===== src/rtl/sn_drain_counter.sv =====
// Preloadable down-counter: drains the sn/i pair back to 0/1 one step per selector-high cycle,
// with a one-cycle done pulse on completion and a one-cycle err pulse on an out-of-range preload.
module sn_drain_counter #(
    parameter int WIDTH = 16,
    parameter int LIMIT = 70
) (
    input  logic             clk,
    input  logic             rst,
    input  logic             load_valid,
    input  logic [WIDTH-1:0] load_val,
    output logic             load_ready,
    input  logic             selector,
    input  logic             abort,
    output logic [WIDTH-1:0] sn,
    output logic [WIDTH-1:0] i,
    output logic             busy,
    output logic             done,
    output logic             err
);

    localparam logic [WIDTH-1:0] LIMIT_W = WIDTH'(LIMIT);
    localparam logic [WIDTH-1:0] ONE     = WIDTH'(1);

    typedef enum logic [1:0] {
        IDLE  = 2'd0,
        DRAIN = 2'd1,
        DONE  = 2'd2
    } state_t;

    state_t           state_q, state_d;
    logic [WIDTH-1:0] sn_q, sn_d;
    logic [WIDTH-1:0] i_q, i_d;
    logic             done_q, done_d;
    logic             err_q, err_d;
    logic             rst_seen_q;

    always_ff @(posedge clk) begin
        if (rst) begin
            state_q <= IDLE;
            sn_q    <= '0;
            i_q     <= ONE;
            done_q  <= 1'b0;
            err_q   <= 1'b0;
        end else begin
            state_q <= state_d;
            sn_q    <= sn_d;
            i_q     <= i_d;
            done_q  <= done_d;
            err_q   <= err_d;
        end
    end

    always_ff @(posedge clk) begin
        if (rst) begin
            rst_seen_q <= 1'b1;
        end
    end

    // i is tracked as its own register so it moves in lockstep with sn rather than being derived.
    always_comb begin
        state_d = state_q;
        sn_d    = sn_q;
        i_d     = i_q;
        err_d   = 1'b0;
        case (state_q)
            IDLE: begin
                if (load_valid) begin
                    if (load_val <= LIMIT_W) begin
                        sn_d    = load_val;
                        i_d     = load_val + ONE;
                        state_d = (load_val != '0) ? DRAIN : DONE;
                    end else begin
                        err_d = 1'b1;
                    end
                end
            end
            DRAIN: begin
                if (abort) begin
                    sn_d    = '0;
                    i_d     = ONE;
                    state_d = IDLE;
                end else if (selector && (sn_q != '0)) begin
                    sn_d = sn_q - ONE;
                    i_d  = i_q - ONE;
                    if (sn_q == ONE) begin
                        state_d = DONE;
                    end
                end
            end
            DONE: begin
                sn_d    = '0;
                i_d     = ONE;
                state_d = IDLE;
            end
            default: begin
                sn_d    = '0;
                i_d     = ONE;
                state_d = IDLE;
            end
        endcase
        done_d = (state_d == DONE);
    end

    assign load_ready = (state_q == IDLE);
    assign busy       = (state_q == DRAIN);
    assign sn         = sn_q;
    assign i          = i_q;
    assign done       = done_q;
    assign err        = err_q;

    a_index_pair : assert property (@(posedge clk) disable iff (rst || !rst_seen_q)
        i_q == sn_q + ONE);
    a_sn_limit : assert property (@(posedge clk) disable iff (rst || !rst_seen_q)
        sn_q <= LIMIT_W);
    a_done_busy : assert property (@(posedge clk) disable iff (rst || !rst_seen_q)
        !(done_q && (state_q == DRAIN)));
    a_err_cause : assert property (@(posedge clk) disable iff (rst || !rst_seen_q)
        err_q |-> $past((state_q == IDLE) && load_valid && (load_val > LIMIT_W)));

endmodule


===== config.mk =====
export PLATFORM = asap7
export DESIGN_NAME = sn_drain_counter
export DESIGN_NICKNAME = d
export VERILOG_FILES = /design/src/rtl/sn_drain_counter.sv
export SDC_FILE = /design/constraint.sdc
export NUM_CORES = 1
export LEC_CHECK = 0
export BUFFER_PORTS_ARGS = -buffer_cell BUFx2_ASAP7_75t_R
export CAP_MARGIN = 20
export CORE_AREA = 2 2 10.3 10.5
export CORNER = TC
export DETAILED_ROUTE_END_ITERATION = 8
export DIE_AREA = 0 0 12.3 12.5
export PLACE_DENSITY = 0.89
export SETUP_SLACK_MARGIN = 15.0
export SYNTH_ARGS = -nofsm -noshare
export SYNTH_HDL_FRONTEND = slang
export SYNTH_SLANG_ARGS = --single-unit

===== constraint.sdc =====
# times in ps, capacitances in fF
create_clock -name clk -period 830 [get_ports clk]
set_input_delay 83 -clock clk [delete_from_list [all_inputs] [get_ports clk]]
set_output_delay 83 -clock clk [all_outputs]
set_load 1 [all_outputs]

==> results of run 1 <==
## layer usage
metal | part of all wire, % | routed length, um | vias up | GRT usage (%)
M2 | 33 | 276 | 1586 | 13.27
M6 | 0 | 0 | 0 | 0
M3 | 49 | 413 | 240 | 13.95
M7 | 0 | 0 | - | 0
M5 | 4.9 | 41 | 0 | 2.142
M1 | - | - | 1171 | -
M4 | 13 | 110 | 36 | 3.019
## state kept, by name (all words and copies together), names as in the netlist
register and cells:
sn 16, state_q 2, i 16, err 1
## final cells by class
class	count	area [sq um]	share of cell area, %
inverters	40	1.750	4.357
clock buffers	7	0.6853	1.707
clock inverters	1	0.07290	0.1816
repair buffers	56	4.082	10.17
multi-input cells	197	21.61	53.81
well taps	60	1.750	4.357
flip-flops and latches	35	10.21	25.42
## power by group
group	internal (mW)	switching, mW
combinational	0.00426	0.00404
clock	0.0138	0.0176
sequential	0.0495	0.0000675
total	0.0676	0.0217
## cell families (layout without fill, tap and decap cells)
| group | Yosys count | count (layout) | synth area share, % |
|---|---|---|---|
| xor+xnor | 14 | 14 | 6.215 |
| compound gates | 72 | 72 | 24.37 |
| simple gates | 111 | 111 | 29.22 |
| buf+inv | 63 | 104 | 11.95 |
| flops | 35 | 35 | 28.25 |
## worst max path at each step
stage | from | end | cells after the start
4_1_cts | state_q[1]$_SDFF_PP0_ | sn[12]$_SDFFE_PP0P_ | 5
6_report | state_q[0]$_SDFF_PP0_ | sn[8]$_SDFFE_PP0P_ | 5
3_3_place_gp | state_q[1]$_SDFF_PP0_ | sn[12]$_SDFFE_PP0P_ | 5
5_1_grt | state_q[1]$_SDFF_PP0_ | sn[12]$_SDFFE_PP0P_ | 5
2_1_floorplan | load_val[9] | sn[1]$_SDFFE_PP0P_ | 7
3_5_place_dp | state_q[1]$_SDFF_PP0_ | sn[12]$_SDFFE_PP0P_ | 5
## cells in the final DEF, fill, tap and decap left out
| cell | instances |
|---|---|
| BUFx4f | 1 |
| AOI211x1 | 2 |
| NAND2x1 | 2 |
| AO211x2 | 1 |
| AO32x1 | 27 |
| NOR2x2 | 1 |
| NOR3x1 | 3 |
| OR3x1 | 28 |
| AND5x1 | 8 |
| OR5x1 | 3 |
| NOR2x1 | 16 |
| OR4x1 | 4 |
| OA211x2 | 12 |
| BUFx2 | 61 |
| BUFx10 | 1 |
| XNOR2x2 | 10 |
| AND3x1 | 23 |
| INVx3 | 1 |
| AOI21x1 | 11 |
| AOI22x1 | 1 |
| AO21x1 | 2 |
| OA21x2 | 11 |
| AND4x1 | 13 |
| OA31x2 | 3 |
| INVx1 | 40 |
| DFFHQNx1 | 35 |
| AND2x2 | 10 |
| OAI22x1 | 1 |
| OA33x2 | 1 |
| XOR2x2 | 4 |
## metrics by stage
stage	util, %	area (sq um)	total power, mW	instances
after CTS	60.39	40.15	0.08924	396
after global routing	60.39	40.15	0.09131	396
after global placement	59.25	39.40	0.06009	388
final	60.39	40.15	0.08934	396
after detailed placement	59.25	39.40	0.06015	388
after floorplan	-	36.13	0.05735	295
==> run metrics, run 1 <==
DR DRC count 0; #FFs+latches synth 35; Post-Route Skew between 4 and 5 ps; hold depth 2; crit-path max FO 35; root buf cell BUFx2; NumNets Final 356; clk sinks 35; synth top area cells DFFHQNx1, AO32x1, OR3x1; routed length per placed instance roughly 2.1 um; Core Area between 60 and 70 sq um; Total GRT Usage about 6.7%; leak pwr 40.40 nW; final worst-path cycle share approximately half; total die area between 150 and 200 sq um; worst slew pin tran ~240 ps; Gates resized, CTS repair 0; Clock Latency Late Sink approximately 53 ps; Synth Instances between 200 and 300; asr flop ratio synth 0%; Tmin final ~430 ps; Startpoint Class register; critical path class register to register; P per Cell Area around 2200 mW/mm^2; Final setup viols 0; status complete, no violations; DR vias/cell roughly 7.7; syn_area_per_cell between 0.1 and 0.15 sq um; Syn Std Cell Area 36.13 sq um; max_slew headroom 24.07%; P&R area growth vs syn 11.14%; Max Clk Rate ~2.3 GHz; CP arrival ~480 ps; hpwl dp approximately 640 um; fillers 359; Ys Warns 1; Clock Pin Slew Worst Setup and Hold Paths around 35 ps; FF-to-FF Start state_q[0]$_SDFF_PP0_; TNS Setup 0 ps; Post-Route WL between 800 and 900 um; capturing point of the worst reg2reg path sn[8]$_SDFFE_PP0P_; final max-slew violation count 0; IO Count 57; crit-path cells INVx1 > AND3x1 > OA21x2 > NOR2x2 > OA211x2; R2R setup slack between 400 and 500 ps; first-pass GRT wire length 1357 um; min-delay src load_valid; largest net degree at the start of global routing between 40 and 50; Worst Path Buf+Inv 1; DR pass1 iterations 4; post-synth cell types 30; Hold EP err$_SDFF_PP0_; vias in the first global route approximately 2,800; Critical Path End Type register; slack of the critical path 402.9 ps; aggregate global routing overflow 0; die width around 12 um; Die Span Y around 13 um; Yosys top cell area share between 20% and 30%; RSZ-0062 raised after global routing false; Final Hold Vio Count 0; commonest cells in the netlist INVx1, DFFHQNx1, OR3x1; Worst VDD drop 0.5975 mV; top cell family by delay on the critical path compound AO/OA/AOI/OAI gates; Setup Fix Bufs, Post-CTS 0; DRT antenna net count 0; Max Cap Viol 0; post-place setup slack between 400 and 500 ps; slowest CP cell DFFHQNx1; CTS tree done; H-tree depth 2; FP Rows 30; most numerous cell in the Yosys netlist INVx1; # port buffers 56; Num CTS Buffers 5; Min Hold Slack 44.98 ps; DR iter-0 viols roughly 150; clk buf depth 2; R2R cell count 5; cell taking the most area after synthesis DFFHQNx1; Starting Density a little over half; Post-CTS Hold Buffers 0; via count roughly 3,000; Seq/Total Area, Yosys approximately 28%; share of layout cells above drive strength 1 a little over a third; antenna cell count 0; CP max stage delay about 94 ps; worst min-delay path class primary input to register; Synthesized Nets 316; GPL Wtd Cong ~0.58; Main synth FF type DFFHQNx1; Worst Path Required between 800 and 900 ps
No activity file was read; power rests on OpenSTA's default activity.
==> inputs of run 2 (changes only) <==
ABC_AREA = 1   (was default)
CORE_AREA = 2 2 11.2 11.4   (was 2 2 10.3 10.5)
DIE_AREA = 0 0 13.2 13.4   (was 0 0 12.3 12.5)
clock period = 350 ps   (was 830 ps; I/O delays follow)
==> run 2 against run 1 <==
  * Combinational power grew to 3.5 times the previous value
  * Wire length is 6.8% higher
  * Worst setup slack worse by 370 ps
  * Global-route usage is 0.54 points lower
  * Sequential cell count stayed put
  * Clock power is 120% higher
  * Sequential power is 140% higher
==> run metrics, run 2 <==
commonest cells in the netlist NOR2x1, NAND2x1, INVx1; Final Instance Area 48.58 sq um; IO Count 57; DR DRC count 0; Clock Pin Slew Worst Setup and Hold Paths ~35 ps; Ys Warns 1; fin util 57.99%; Synthesized Nets ~400; RSZ-0062 raised after global routing false; share of layout cells above drive strength 1 28.87%; Die Span Y 13.40 um; Yosys top cell area share a little under a quarter; clk buf depth 2; routed length per placed instance 1.792 um; DR WL M3 417 um; WL M2 roughly 340 um; final worst-path cycle share 91.77%; most frequent cells in the layout BUFx2, NOR2x1, NAND2x1; Worst VDD drop approximately 1.5 mV; hpwl dp between 700 and 800 um; status complete, no violations; FF-to-FF Start sn[5]$_SDFFE_PP0P_; DR iter-0 viols 50; antenna cell count 0; Final Hold Vio Count 0; post-synth cell types 33; DRT antenna net count 0; commonest non-fill, non-tap cell in the layout BUFx2; Setup Fix Bufs, Post-CTS 0; post-place setup slack 31.28 ps; Worst Path Required 391 ps; #FFs+latches synth 35; Post-Route WL between 800 and 900 um; M4 wire length 112 um; Starting Density 51.36%; CP arrival between 300 and 400 ps; root buf cell BUFx2; Seq/Total Area, Yosys a little under a quarter; min-delay src rst; Final setup viols 0; FP Rows 34; vias in the first global route roughly 3,100; DR vias/cell 6.467; CP max stage delay 77 ps; first-pass GRT wire length ~1500 um; Min Hold Slack around 7.4 ps; CP startpoint sn[5]$_SDFFE_PP0P_; Main synth FF type DFFHQNx1; Startpoint Class register; Synth Instances approximately 380; crit-path max FO 19; Total GRT Usage 6.146%; CTS tree done; P&R area growth vs syn 12.91%; final max-slew violation count 0; most numerous cell in the Yosys netlist NOR2x1; H-tree depth 2; Num CTS Buffers 5; total die area approximately 180 sq um; GPL Wtd Cong 0.5723; DR pass1 iterations 4; critical path class register to register; slowest CP cell DFFHQNx1; largest net degree at the start of global routing 22; slack of the critical path roughly 29 ps; leak pwr ~48 nW; Core Area between 80 and 90 sq um; Gates resized, CTS repair 0; top cell family by delay on the critical path simple AND/OR/NAND/NOR gates; Critical Path End Type register; # port buffers 56; crit-path cells NAND2x2 > NOR2x1 > NAND2x2 > NOR3x2 > OAI21x1 > NAND2x1 > BUFx3 > AND2x2 > NOR2x1; worst min-delay path class primary input to register; Post-Route Skew approximately 4.2 ps; Placed Area around 48 sq um; Post-CTS Hold Buffers 1; NumNets Final between 400 and 500; R2R setup slack 29 ps; Max Cap Viol 0; Max Clk Rate 3.113 GHz; max_slew headroom a little under three fifths; asr flop ratio synth 0%; worst slew pin tran around 140 ps; cell taking the most area after synthesis DFFHQNx1; P per Cell Area between 4000 and 5000 mW/mm^2; Syn Std Cell Area approximately 43 sq um; syn_area_per_cell 0.1141 sq um; Tmin final 321.2 ps; aggregate global routing overflow 0; clk sinks 35; Clock Latency Late Sink approximately 53 ps; TNS Setup 0 ps; synth top area cells DFFHQNx1, NOR2x1, OAI21x1; via count between 3,000 and 4,000; Worst Path Buf+Inv 1; die width about 13 um
run 2: cell count changes after synthesis, moves of 19 or more:
| cell | previous run | this run |
|---|---|---|
| AND3x1 | 23 | 4 |
| AO32x1 | 27 | 7 |
| NAND2x1 | 2 | 52 |
| NOR2x1 | 16 | 60 |
| OAI21x1 | 0 | 44 |
| OR3x1 | 28 | 4 |
run 2: kinds of logic after synthesis:
| logic type | after synthesis | share of synthesized area, % |
|---|---|---|
| flops | 35 | 23.72 |
| simple gates | 163 | 35.41 |
| xor+xnor | 18 | 6.710 |
| buf+inv | 70 | 9.963 |
| compound gates | 91 | 24.20 |
run 2: path summary, 6_finish.rpt:
kind	cells past startpoint	to
min reg2reg	2	sn[15]$_SDFFE_PP0P_
max	9	sn[8]$_SDFFE_PP0P_
min	2	i[7]$_SDFFE_PP0P_
max reg2reg	9	sn[8]$_SDFFE_PP0P_
run 2: layout make-up:
| class | instances | area [sq um] |
|---|---|---|
| multi-input cells | 272 | 28.53 |
| repair buffers | 64 | 4.768 |
| inverters | 54 | 2.420 |
| flip-flops and latches | 35 | 10.21 |
| fillers | 441 | 35.20 |
| clock buffers | 8 | 0.6707 |
| well taps | 68 | 1.983 |
run 2: power by group:
part / total, mW / switching, mW / internal, mW
combinational: 0.0291 / 0.0170 / 0.0120
sequential: 0.118 / 0.000234 / 0.118
clock: 0.0691 / 0.0414 / 0.0277
total: 0.216 / 0.0586 / 0.157
run 2: stage by stage:
| stage | std cells | total power [mW] |
|---|---|---|
| finish | 501 | 0.2160 |
| global route | 501 | 0.2211 |
| CTS | 501 | 0.2166 |
| detailed placement | 492 | 0.1520 |
| global placement | 492 | 0.1517 |
| floorplan | 377 | 0.1441 |
run 2: metal layers:
| metal | share of wire [%] | global-route usage (%) |
|---|---|---|
| M6 | 0 | 0 |
| M4 | 12 | 2.536 |
| M3 | 46 | 12.18 |
| M5 | 3.2 | 1.490 |
| M2 | 38 | 13.56 |
| M7 | 0 | 0 |
